`config.mk`:
```
export PLATFORM = ihp-sg13g2
export DESIGN_NAME = seven_segment_display
export DESIGN_NICKNAME = d
export VERILOG_FILES = /design/src/rtl/seven_segment_display.sv
export SDC_FILE = /design/constraint.sdc
export NUM_CORES = 1
export LEC_CHECK = 0
export BUFFER_PORTS_ARGS = -buffer_cell sg13g2_buf_2
export CAP_MARGIN = 40
export CORE_AREA = 20 20 83 86
export CTS_BUF_LIST = sg13g2_buf_2 sg13g2_buf_4 sg13g2_buf_8
export DETAILED_ROUTE_END_ITERATION = 7
export DIE_AREA = 0 0 103 106
export SLEW_MARGIN = 15
export SYNTH_ARGS = -nofsm -noshare
export SYNTH_HDL_FRONTEND = slang
export SYNTH_SLANG_ARGS = --single-unit
export TNS_END_PERCENT = 30
```
`constraint.sdc`:
```
create_clock -name clk -period 0.8 [get_ports clk]
set_clock_uncertainty 0.15 [all_clocks]
set_input_delay 0.04 -clock clk [delete_from_list [all_inputs] [get_ports clk]]
set_output_delay 0.04 -clock clk [all_outputs]
set_load 0.01 [all_outputs]
```
`src/rtl/seven_segment_display.sv`:
```
// Registered 4-bit to 7-segment decoder for one digit; outputs are a..g plus the decimal point.
// Define SSD_HEX_EN to decode 10..15 as A b C d E F; otherwise they blank and light the dot.
module seven_segment_display #(
   parameter bit ACTIVE_LOW_SEG = 1'b0
) (
   input  logic clk,
   input  logic rst_n,
   input  logic ina,
   input  logic inb,
   input  logic inc,
   input  logic ind,
   output logic outa,
   output logic outb,
   output logic outc,
   output logic outd,
   output logic oute,
   output logic outf,
   output logic outg,
   output logic outseg
);

   localparam logic [7:0] POL = {8{ACTIVE_LOW_SEG}};

   logic [3:0] nib_p1;
   logic [7:0] seg_p2;

   // Bit order {a,b,c,d,e,f,g,dp}, 1 = lit.
   function automatic logic [7:0] decode(input logic [3:0] n);
      logic [7:0] s;
      case (n)
         4'd0:    s = 8'b1111110_0;
         4'd1:    s = 8'b0110000_0;
         4'd2:    s = 8'b1101101_0;
         4'd3:    s = 8'b1111001_0;
         4'd4:    s = 8'b0110011_0;
         4'd5:    s = 8'b1011011_0;
         4'd6:    s = 8'b1011111_0;
         4'd7:    s = 8'b1110000_0;
         4'd8:    s = 8'b1111111_0;
         4'd9:    s = 8'b1111011_0;
`ifdef SSD_HEX_EN
         4'd10:   s = 8'b1110111_0;
         4'd11:   s = 8'b0011111_0;
         4'd12:   s = 8'b1001110_0;
         4'd13:   s = 8'b0111101_0;
         4'd14:   s = 8'b1001111_0;
         default: s = 8'b1000111_0;
`else
         default: s = 8'b0000000_1;
`endif
      endcase
      return s;
   endfunction

   // Stage 1: resample the asynchronous nibble; stage 2: decoded, polarity-adjusted segments.
   always_ff @(posedge clk or negedge rst_n) begin
      if (!rst_n) begin
         nib_p1 <= 4'd0;
         seg_p2 <= POL;
      end else begin
         nib_p1 <= {ina, inb, inc, ind};
         seg_p2 <= decode(nib_p1) ^ POL;
      end
   end

   assign outa   = seg_p2[7];
   assign outb   = seg_p2[6];
   assign outc   = seg_p2[5];
   assign outd   = seg_p2[4];
   assign oute   = seg_p2[3];
   assign outf   = seg_p2[2];
   assign outg   = seg_p2[1];
   assign outseg = seg_p2[0];

endmodule

```
**After elaboration in Yosys (flattened, before gate mapping)**

Memory sizes are Yosys's and may differ from the RTL's. A register that Yosys moved wholly into a read port is not among the register bits.
Index checks and enable logic that the tools add are counted.

- Bits in registers: 4
- ROM bits: 128
- Input port bits: 6
- Output and inout port bits: 8
- Word-level logic and storage cells: 3
- Memories: 1

- Reductions and logical operators: 1

Memories:

| memory | depth | width | rd ports | clocked after memory_dff | write ports | line | text |
|---|---|---|---|---|---|---|---|
| (name not given) | 16 | 8 | 1 | 1 | 0 | 30 | `case (n)` |

Operator list:

| operator | number |
|---|---|
| 1-bit zero test | 1 |

**Longest topological paths before layout**

Gate-level depths: netlist of the first run.

- Depth in word-level cells: 1
- Depth in mapped cells: 3
- Gate-level depth less buffers: 3

**Worst setup path before layout of the first run**

No wires, ideal clock.

- Kind: reg2reg
- Start point: register nib_p1[2]
- End point: register seg_p2[7]
- Library setup time: 117 ps
- Data arrival time: 528 ps
- Data required time: 533 ps
- Slack: 5 ps
- Cell stages (with the launch flop): 4
- Path buffers: 0
- Period minus slack after synthesis: 795 ps
- Path through: dfrbpq_1 -> nor2b_2 -> a22oi_1 -> and2_1

RTL lines:

| what | line | text |
|---|---|---|
| start: declaration | 24 | `logic [3:0] nib_p1;` |
| start signal: assignment | 61 | `nib_p1 <= {ina, inb, inc, ind};` |
| end: declaration | 25 | `logic [7:0] seg_p2;` |

==> results.txt, run 1 <==
* Endpoint of the worst-slack reg-to-reg timing path: seg_p2[4]
- Adding up every negative setup slack in the final design gives -0.0334 ns.
* Endpoints failing setup: 4
* Seq/Total Area, Yosys: 74.0%
* Number of max-slew violations in the final report: 0
- RSZ-0062 raised after global routing: true
* Port buffer count: 13
* Maximum ir drop on the vdd rail: 5.45 mV
- Summing all flip-flop and latch instances after layout gives roughly 600 um^2.
- Cts bufs inserted: 3
- In this run the tightest slew margin relative to its limit is 95.4%.
* Final net count: around 70
- TritonCTS built the clock tree.
* Number of global-route vias before repair: 346
- The average instance in the mapped netlist occupies between 20 and 25 um^2.
- Overall power consumption: 1.14 mW
- The clock passes through at most 2 buffers.
- IO Pins: 14
- For this run, the number of Yosys warnings is 1.
- Area taken by multi-input logic gates: 200 um^2
- The region available for standard cell placement spans 3770 um^2.
* Setup Slack @ Placement: -0.0169 ns
* CP Data Required Time: around 0.69 ns
* Largest net degree at the start of global routing: 9
* Nature of the critical path startpoint: flip-flop
- The first routing iteration left 24 violations.
- Startpoint of the most critical register-to-register path: nib_p1[2]
- Antenna violation net count after detailed routing: 0
* Result of the run: finished, violations left
* Detailed-route via count: 325
- Counting every sink on the clock net gives 12.
- Area growth, synth to finish: 37.0%
- Maximum clock frequency: between 1 and 1.5 GHz
- Site row count: 16
- Highest fanout seen on the critical path: 5
- Detail-routed via count per cell: 5.08
* Drt total wl: about 1200 um
* Total routing usage reported by global routing: 1.75%
- Yosys attributes the largest share of cell area to sg13g2_dfrbpq_1 (74%), sg13g2_o21ai_1 (5.7%), sg13g2_nor2_1 (3.7%), sg13g2_a21oi_1 (2.3%), sg13g2_and2_1 (2.3%).
* Cell count of the worst reg-to-reg path: 3
- In the final layout, the share of cells above drive strength 1 is 40.6%.
- The critical path in this run is classified as flip-flop to flip-flop.
- Part of the cycle the worst path needs: 102%
- DRC violations left: 0
* Die Ht: 106 um
- The worst register-to-register path has a setup slack of -0.02 ns.
- The tree is rooted in a sg13g2_buf_2.
* Initial core utilization: 21.1%
- The number of antenna diodes in the final layout is 0.
- Number of max-fanout violations in the final report: 0
- Residual overflow from global routing: 0
- Final worst setup slack: -0.0159 ns
- The die is 103 um wide.
- The tightest min-delay check is of the input pin to asynchronous set/reset pin type.
- Routed wire per std cell: 19.5 um
- Violations in the final reports: negative setup slack
* Deepest level of the CTS H-tree: 1
* Post-synthesis register bit count: 12
- Maxcap violations: 0
- In this run the cell area of the synthesized design comes to 795 um^2.
- Worst Setup End Kind: flip-flop
* Drt first pass iters: 4
- Static leakage: approximately 170 nW
- Post-synthesis net count: between 40 and 50
- Of all cell types, the one taking the most synthesized area is sg13g2_dfrbpq_1.
* First-pass GRT wire length: about 2000 um
* Hold Violations, Final: 0
* Tapcell count: 0
* Worst-Skew Late Latency: 0.17 ns
- For the pin with the worst max-slew slack, the measured transition is approximately 0.11 ns.
- STA puts the critical path data arrival time at 0.71 ns.
- The synthesized design devotes to its leading area cell type 74.0% of total area.
* Worst-path clk slew: 0.07 ns
- Dividing total power by cell area gives a power density of 1050 nW/um^2.
- Layout fillers: 262
* Die footprint: between 10000 and 15000 um^2
- The congestion estimate from routability-driven global placement came to a little over 0.5.
* Antenna violations before repair: 0
- Cell count after synthesis: 36
- Synthesis instantiated 13 different standard cells from the library.
- Final critical path time including I/O delays and setup: around 0.8 ns
## Yosys cell counts, drive strengths merged
cell and count:
a21oi 2, nand2b 1, a22oi 1, and2 2, inv 2, nand2 2, dfrbpq 12, nor2b 3
o21ai 5, or2 1, nand3 1, nor2 4
## placed cells by master (no fill, tap or decap)
| cell type | n |
|---|---|
| sg13g2_buf_2 | 19 |
| sg13g2_dfrbpq_1 | 8 |
| sg13g2_o21ai_1 | 5 |
| sg13g2_dlygate4sd3_1 | 5 |
| sg13g2_nor2_1 | 4 |
| sg13g2_dfrbpq_2 | 4 |
| sg13g2_buf_1 | 4 |
| sg13g2_inv_1 | 2 |
| sg13g2_nor2b_2 | 2 |
| sg13g2_and2_1 | 2 |
| sg13g2_nand2_1 | 2 |
| sg13g2_a21oi_1 | 2 |
| sg13g2_or2_2 | 1 |
| sg13g2_nand3_1 | 1 |
| sg13g2_a22oi_1 | 1 |
| sg13g2_nor2b_1 | 1 |
| sg13g2_nand2b_1 | 1 |
## metrics by stage
stage	area, um^2	std cells	hold slack, ns	util [%]
floorplan	795	36	-0.0778	-
global placement	960	55	-0.0183	25.4
detailed placement	960	55	-0.0187	25.4
CTS	1080	63	0.0439	28.6
global route	1090	64	0.0492	28.8
finish	1090	64	0.0411	28.8
## worst max-delay path by stage
stage	startpoint	end	slack [ns]	cells past startpoint
3_3_place_gp	nib_p1[2]	seg_p2[7]	0.0007	3
4_1_cts	nib_p1[2]	seg_p2[4]	-0.01	3
2_1_floorplan	nib_p1[2]	seg_p2[7]	0.005	3
3_5_place_dp	nib_p1[2]	seg_p2[7]	-0.02	3
6_report	nib_p1[2]	seg_p2[4]	-0.02	3
5_1_grt	nib_p1[1]	seg_p2[0]	-0.07	4
## routing by layer
metal   wire, um  up-vias  track usage [%]
Metal1         -      186                -
Metal2       575      137             3.45
Metal3       672        2             3.52
Metal4         2        0                0
Metal5         0        -                0
## area by class of cell
type | count | share of cell area [%]
flip-flops and latches | 12 | 54.7
repair buffers | 25 | 23.5
multi-input cells | 22 | 18.3
clock buffers | 3 | 2.50
inverters | 2 | 1.00
## flip-flops by register name, indices dropped and copies added (netlist names)
signal / count
seg_p2: 8
nib_p1: 4
## kinds of logic (layout without fill, tap and decap cells)
group | after synthesis | after routing | synth area share, %
AO/OA/AOI/OAI | 8 | 8 | 9.36
buffers and inverters | 2 | 30 | 1.37
flip-flops | 12 | 12 | 74.0
AND/OR/NAND/NOR | 14 | 14 | 15.3
## timing repair
item,CTS,global route
pin swaps,2,1
resized for setup,4,2
setup buffers,0,1
hold buffers,5,0
gates cloned,0,0
endpoints found under the setup margin,4,6
endpoints found under the hold margin,8,0
## power by group
part / internal (mW) / total, mW / switching [mW]
Clock: 0.0749 / 0.187 / 0.112
Combinational: 0.0590 / 0.103 / 0.0441
Sequential: 0.841 / 0.853 / 0.0119
## worst max-delay path, stage by stage (launching register included)
cell and delay [ns]:
sg13g2_dfrbpq_2 0.22, sg13g2_nor2b_2 0.10, sg13g2_a22oi_1 0.11, sg13g2_nor2b_1 0.12
(Power assumes the default switching activity.)
==> run 2, diff against run 1 <==
--- a/config.mk
+++ b/config.mk
@@ -9,6 +9,7 @@
 export CAP_MARGIN = 40
 export CORE_AREA = 20 20 83 86
 export CTS_BUF_LIST = sg13g2_buf_2 sg13g2_buf_4 sg13g2_buf_8
+export CTS_CLUSTER_SIZE = 7
 export DETAILED_ROUTE_END_ITERATION = 7
 export DIE_AREA = 0 0 103 106
 export SLEW_MARGIN = 15
==> constraint.sdc (replaced) <==
create_clock -name clk -period 0.8 [get_ports clk]
set_clock_uncertainty 0.15 [all_clocks]
set_input_delay 0.24 -clock clk [delete_from_list [all_inputs] [get_ports clk]]
set_output_delay 0.24 -clock clk [all_outputs]
set_load 0.01 [all_outputs]
==> run 2 against run 1 <==
Effect of this change:
- the run still ends with negative setup slack unresolved
- combinational power increased by 5%
- global-route usage barely moved
- fmax is 0.90% lower
- critical path type unchanged
- wire length is 0.40% higher
- largest power group unchanged
- final cell count grew 3.1%
- critical path depth unchanged
- critical endpoint is now seg_p2[7]
- clock power is essentially flat
- flip-flop and latch count is the same
==> results.txt, run 2 (same netlist as run 1, synthesis figures left out) <==
- Result of the run: finished, violations left (unchanged).
- Violations in the final reports: negative setup slack (unchanged)
- Largest net degree at the start of global routing: 9 (unchanged)
- IO Pins: 14 (unchanged)
- Registers with the highest flip-flop counts: seg_p2: 8 flops, nib_p1: 4 flops (unchanged)
- Worst Setup End Kind: flip-flop (unchanged)
- The master cell of the clock root buffer is sg13g2_buf_2 (unchanged).
* Number of global-route vias before repair: 321 (was 346)
- Longest Clk Path Bufs: 2 (unchanged)
* RSZ-0062 raised after global routing: true (unchanged)
- Area growth, synth to finish: 39.7% (was 37.0%)
- The setup TNS after final layout came to -0.135 ns (was -0.0334 ns).
* DRC violations left: 0 (unchanged)
* Overall power consumption: 1.15 mW (was 1.14 mW)
- The number of non-filler instances in the completed layout is 66 (was 64).
- CTS tree: done (unchanged)
- Maximum clock frequency: 1.21 GHz (was 1.23 GHz)
* Number of max-slew violations in the final report: 0 (unchanged)
* Cts bufs inserted: 3 (unchanged)
- Worst rel slew slack: 95.1% (was 95.4%)
- Power per cell area: 1030 nW/um^2 (was 1050 nW/um^2)
- Routed wire per std cell: 19.0 um (was 19.5 um)
- The number of nets at the end of the flow was 74 (was 72).
- Antenna violation net count after detailed routing: 0 (unchanged)
* Final critical path time including I/O delays and setup: 0.823 ns (was 0.816 ns)
- Total routing usage reported by global routing: 1.73% (was 1.75%)
- Deepest level of the CTS H-tree: 1 (unchanged)
- The post-placement cell count is 55 (unchanged).
- Fraction of final layout cells with drive strength greater than 1: 37.9% (was 40.6%)
- Nature of the critical path startpoint: flip-flop (unchanged)
- Initial core utilization: 21.1% (unchanged)
- CP Data Required Time: 0.70 ns (was 0.69 ns)
* Placement-stage cell area: 974 um^2 (was 960 um^2)
- Site row count: 16 (unchanged)
- The critical path start-end classification is flip-flop to flip-flop (unchanged).
* Placeable core region: 3770 um^2 (unchanged)
- Maxcap violations: 0 (unchanged)
- The number of vias after detailed routing was 327 (was 325).
* Count of inserted antenna diode cells: 0 (unchanged)
* Total clock sinks: 12 (unchanged)
- The number of well taps came to 0 (unchanged).
- The clock latency on the worst-skew pair was 0.17 ns (about the same).
- Die Ht: 106 um (unchanged)
* Antenna violations before repair: 0 (unchanged)
* Most common library cell in the layout ignoring fill and taps: sg13g2_buf_2 (unchanged)
- Detail-routed via count per cell: 4.95 (was 5.08)
- Type of the tightest min-delay check: input pin to asynchronous set/reset pin (unchanged)
- The peak ir drop on the vdd network is 3.86 mV (was 5.45 mV).
- Number of max-fanout violations in the final report: 0 (unchanged)
- Die footprint: 10900 um^2 (unchanged)
- Drt first pass iters: 3 (was 4)
- Highest fanout seen on the critical path: 5 (unchanged)
* First-pass GRT wire length: 1920 um (was 1980 um)
- The number of fill cells in the layout came to 256 (was 262).
* Flip-flop count of the largest register after layout: 8 (unchanged)
- Part of the cycle the worst path needs: 103% (was 102%)
* Endpoints failing setup: 13 (was 4)
- Area taken by multi-input logic gates: 205 um^2 (was 200 um^2)
* Reg with most FFs: seg_p2 (unchanged)
- The arrival time at the worst endpoint is 0.72 ns (was 0.71 ns).
- Leading cell types in the layout, fill and taps excluded: sg13g2_buf_2 (17), sg13g2_dfrbpq_1 (9), sg13g2_buf_1 (8) (was sg13g2_buf_2 (19), sg13g2_dfrbpq_1 (8), sg13g2_o21ai_1 (5), sg13g2_dlygate4sd3_1 (5)).
- The final weighted congestion in routability-driven placement came to 0.518 (about the same).
- Final worst setup slack: -0.0233 ns (was -0.0159 ns)
- The total detailed-routing wirelength is 1250 um (about the same).
* Worst-path clk slew: 0.07 ns (about the same)
- Area of all placed cells without fillers: 1110 um^2 (was 1090 um^2)
- The HPWL after detailed placement is 965 um.
* Cell count of the worst reg-to-reg path: 3 (unchanged)
- The number of buffers inserted by port buffering was 13 (unchanged).
- Die width: 103 um (unchanged)
- Register area: 593 um^2 (was 595 um^2)
- The global-route congestion overflow total is 0 (unchanged).
- The leakage power total is 172 nW (was 173 nW).
* Pin slew with the least headroom to its limit: 0.122 ns (was 0.115 ns)
* Drt initial violations: 35 (was 24)
* Hold Violations, Final: 0 (unchanged)
==> run 2: timing repair <==
item,4_1_cts,5_1_grt
setup buffers,0,4
hold endpoints to repair,4,0
pin swaps,2,3
resized for setup,4,1
setup endpoints to repair,13,15
hold buffers,4,0
==> run 2: report_power, final <==
group,internal [mW],switching [mW]
Clock,0.0750,0.111
Combinational,0.0617,0.0459
Sequential,0.840,0.0117
Total,0.976,0.169
==> run 2: worst paths after layout <==
check	startpoint	end	slack, ns
max	nib_p1[2]	seg_p2[7]	-0.02
min	rst_n	nib_p1[2]	0.14
max reg2reg	nib_p1[2]	seg_p2[7]	-0.02
min reg2reg	nib_p1[0]	seg_p2[2]	0.15
max in group asynchronous	rst_n	seg_p2[5]	0.24
min in group clk	nib_p1[0]	seg_p2[2]	0.15
==> run 2: stage by stage <==
step | worst slack, ns | hold slack, ns | util (%)
CTS | -0.0362 | 0.131 | 28.5
global placement | -0.00169 | 0.156 | 25.8
global route | -0.0791 | 0.122 | 29.4
floorplan | 0.00462 | 0.122 | -
finish | -0.0233 | 0.138 | 29.4
detailed placement | -0.0342 | 0.164 | 25.8
==> run 2: critical path: stages, from the launching register on <==
cell             delay, ns
sg13g2_dfrbpq_2       0.22
sg13g2_nor2b_2        0.13
sg13g2_a22oi_1        0.11
sg13g2_and2_1         0.10
==> run 2: final cells by class <==
cell class	count	area share, %
Timing Repair Buffer	27	24.7
Inverter	2	0.980
Sequential cell	12	53.4
Multi-Input combinational cell	22	18.5
Clock buffer	3	2.45
==> run 2: metal layers <==
metal	routed length, um	GRT usage [%]	vias to the layer above	share of wire (%)
Metal5	0	0	-	0
Metal4	0	0	0	0
Metal3	682	3.46	0	54
Metal2	572	3.45	138	46
Metal1	-	-	189	-
==> run 3, diff against run 2 <==
--- a/config.mk
+++ b/config.mk
@@ -9,9 +9,9 @@
 export CAP_MARGIN = 40
 export CORE_AREA = 20 20 83 86
 export CTS_BUF_LIST = sg13g2_buf_2 sg13g2_buf_4 sg13g2_buf_8
-export CTS_CLUSTER_SIZE = 7
 export DETAILED_ROUTE_END_ITERATION = 7
 export DIE_AREA = 0 0 103 106
+export SKIP_LAST_GASP = 1
 export SLEW_MARGIN = 15
 export SYNTH_ARGS = -nofsm -noshare
 export SYNTH_HDL_FRONTEND = slang
==> run 3 against run 2 <==
Effect of this change:
- the flow still finishes with violations (negative setup slack)
- design area decreased by 0.49%
- wire length decreased by 0.32%
- non-clock buffer count unchanged
- register-to-register slack about the same
- sequential power about the same
- fmax decreased by 0.71%
- die area unchanged
- clock power about the same
- count of clock-buffer cells in the layout unchanged
- first-iteration DRC count decreased by 8.6%
- sequential share of layout area increased by 0.26 points
- core utilization decreased by 0.14 points
- critical endpoint is now seg_p2[6]
==> results.txt, run 3 (same netlist as run 1, synthesis figures left out) <==
- Result of the run: finished, violations left (unchanged).
* Violations in the final reports: negative setup slack (unchanged)
- The overall die area was 10900 um^2 (unchanged).
* Pin slew with the least headroom to its limit: 0.119 ns (was 0.122 ns)
- The number of well taps was 0 (unchanged).
* RSZ-0062 raised after global routing: true (unchanged)
- Leading cell types in the layout, fill and taps excluded: sg13g2_buf_2 (17), sg13g2_dfrbpq_1 (9), sg13g2_buf_1 (8) (unchanged).
* Maximum clock frequency: 1.21 GHz (about the same)
- The clock slew seen by the registers of the worst setup and hold paths came to 0.07 ns (about the same).
* Site row count: 16 (unchanged)
- Total Negative Setup Slacks: -0.137 ns (was -0.135 ns)
- Routed wire per std cell: 18.9 um (was 19.0 um)
- Final net count: 74 (unchanged)
* Antenna violation net count after detailed routing: 0 (unchanged)
- Cts bufs inserted: 3 (unchanged)
- The element type at the critical path start was a flip-flop (unchanged).
* Maxcap violations: 0 (unchanged)
- The HPWL reported at the end of detailed placement is 965 um (unchanged).
* Layout fillers: 256 (unchanged)
- The max-slew violation count is 0 (unchanged).
- The element type at the critical path end was a flip-flop (unchanged).
- Registers with the highest flip-flop counts: seg_p2: 8 flops, nib_p1: 4 flops (unchanged).
* Deepest level of the CTS H-tree: 1 (unchanged)
* Endpoints failing setup: 12 (was 13)
- The number of buffers inserted by port buffering is 13 (unchanged).
- Maximum ir drop on the vdd rail: 3.86 mV (about the same)
- Total clock sinks: 12 (unchanged)
* Type of the tightest min-delay check: input pin to asynchronous set/reset pin (unchanged)
* Largest net degree at the start of global routing: 9 (unchanged)
- The CTS tree was done (unchanged).
- Drt total wl: 1250 um (about the same)
* Drt initial violations: 32 (was 35)
* Longest Clk Path Bufs: 2 (unchanged)
- The register with the highest flop count was seg_p2 (unchanged).
- Final worst setup slack: -0.0292 ns (was -0.0233 ns)
- The number of vias after detailed routing came to 328 (was 327).
* Residual overflow from global routing: 0 (unchanged)
- Count of inserted antenna diode cells: 0 (unchanged)
* Highest fanout seen on the critical path: 5 (unchanged)
- Static leakage: 172 nW (about the same)
- Hold Violations, Final: 0 (unchanged)
* Die width: 103 um (unchanged)
* Initial core utilization: 21.1% (unchanged)
- Worst rel slew slack: 95.3% (was 95.1%)
* Drt first pass iters: 4 (was 3)
- The total routing resource utilization after global routing came to 1.73% (unchanged).
- Start-to-end type of the worst setup path: flip-flop to flip-flop (unchanged)
- The post-route minimum period is 0.829 ns (was 0.823 ns).
- Worst-Skew Late Latency: 0.16 ns (was 0.17 ns)
* Number of global-route vias before repair: 321 (unchanged)
- First-pass GRT wire length: 1920 um (about the same)
- Root buffer cell: sg13g2_buf_2 (unchanged)
* Setup Slack @ Placement: -0.0342 ns (unchanged)
- Fraction of final layout cells with drive strength greater than 1: 36.4% (was 37.9%)
- The final weighted congestion in routability-driven placement is 0.518 (unchanged).
- Final core utilization: 29.3% (was 29.4%)
- Placeable core region: 3770 um^2 (unchanged)
- The data required time of the critical path is 0.70 ns (about the same).
- The area added between synthesis and finish was 39.0% (was 39.7%).
- The I/O pin count is 14 (unchanged).
- Part of the cycle the worst path needs: 104% (was 103%)
- The die span in y is 106 um (unchanged).
- DRC violations left: 0 (unchanged)
- The number of flip-flops in the largest register came to 8 (unchanged).
* Number of max-fanout violations in the final report: 0 (unchanged)
- Detail-routed via count per cell: 4.97 (was 4.95)
* WP data arrival: 0.73 ns (was 0.72 ns)
* Most common library cell in the layout ignoring fill and taps: sg13g2_buf_2 (unchanged)
- The number of antenna violations at the first check in global routing came to 0 (unchanged).
- The total power per unit cell area came to 1030 nW/um^2 (about the same).
==> run 3: changes by cell type in the layout (fill, tap and decap cells not counted) <==
cell            previous run  this run
sg13g2_a21oi_1             1         2
sg13g2_a21oi_2             1         0
==> run 3: routing by layer <==
layer / GRT usage, % / up-vias / routed length [um]
Metal1: - / 189 / -
Metal2: 3.45 / 137 / 584
Metal3: 3.46 / 2 / 663
Metal4: 0 / 0 / 2
Metal5: 0 / - / 0
==> run 3: layout make-up <==
cell class / count / area (um^2) / area share (%)
flip-flops and latches: 12 / 593 / 53.7
multi-input cells: 22 / 200 / 18.1
clock buffers: 3 / 27.2 / 2.46
repair buffers: 27 / 274 / 24.8
inverters: 2 / 10.9 / 0.985
==> run 3: path summary, 6_finish.rpt <==
kind                                start         to  slack (ns)  cells past startpoint
worst min-delay path                rst_n  nib_p1[2]        0.14                      1
worst max register to register  nib_p1[2]  seg_p2[6]       -0.03                      4
worst max-delay path            nib_p1[2]  seg_p2[6]       -0.03                      4
worst min register to register  nib_p1[0]  seg_p2[2]        0.15                      1
min in group clk                nib_p1[0]  seg_p2[2]        0.15                      1
max in group asynchronous           rst_n  seg_p2[5]        0.24                      2
==> run 3: critical path, stage by stage (launching register included) <==
cell and delay, ns:
sg13g2_dfrbpq_2 0.22, sg13g2_nor2b_2 0.13, sg13g2_buf_1 0.09, sg13g2_o21ai_1 0.05, sg13g2_and2_1 0.07
==> run 3: per-stage QoR <==
step                area, um^2  hold WS (ns)  power [mW]  cells
global placement           974         0.156       0.950     55
finish                    1100         0.138        1.14     66
CTS                       1070         0.131        1.15     62
floorplan                  795         0.122       0.895     36
global route              1100         0.122        1.19     66
detailed placement         974         0.164       0.951     55
==> run 3: report_power, final <==
part           total [mW]  internal, mW  switching (mW)
clock network       0.184        0.0749           0.109
logic               0.107        0.0614          0.0452
registers           0.852         0.840          0.0116
==> run 3: repair_timing <==
action,4_1_cts,5_1_grt
setup buffers,0,4
hold buffers,4,0
endpoints found under the hold margin,4,0
resized for setup,3,1
endpoints found under the setup margin,13,16
pin swaps,2,3
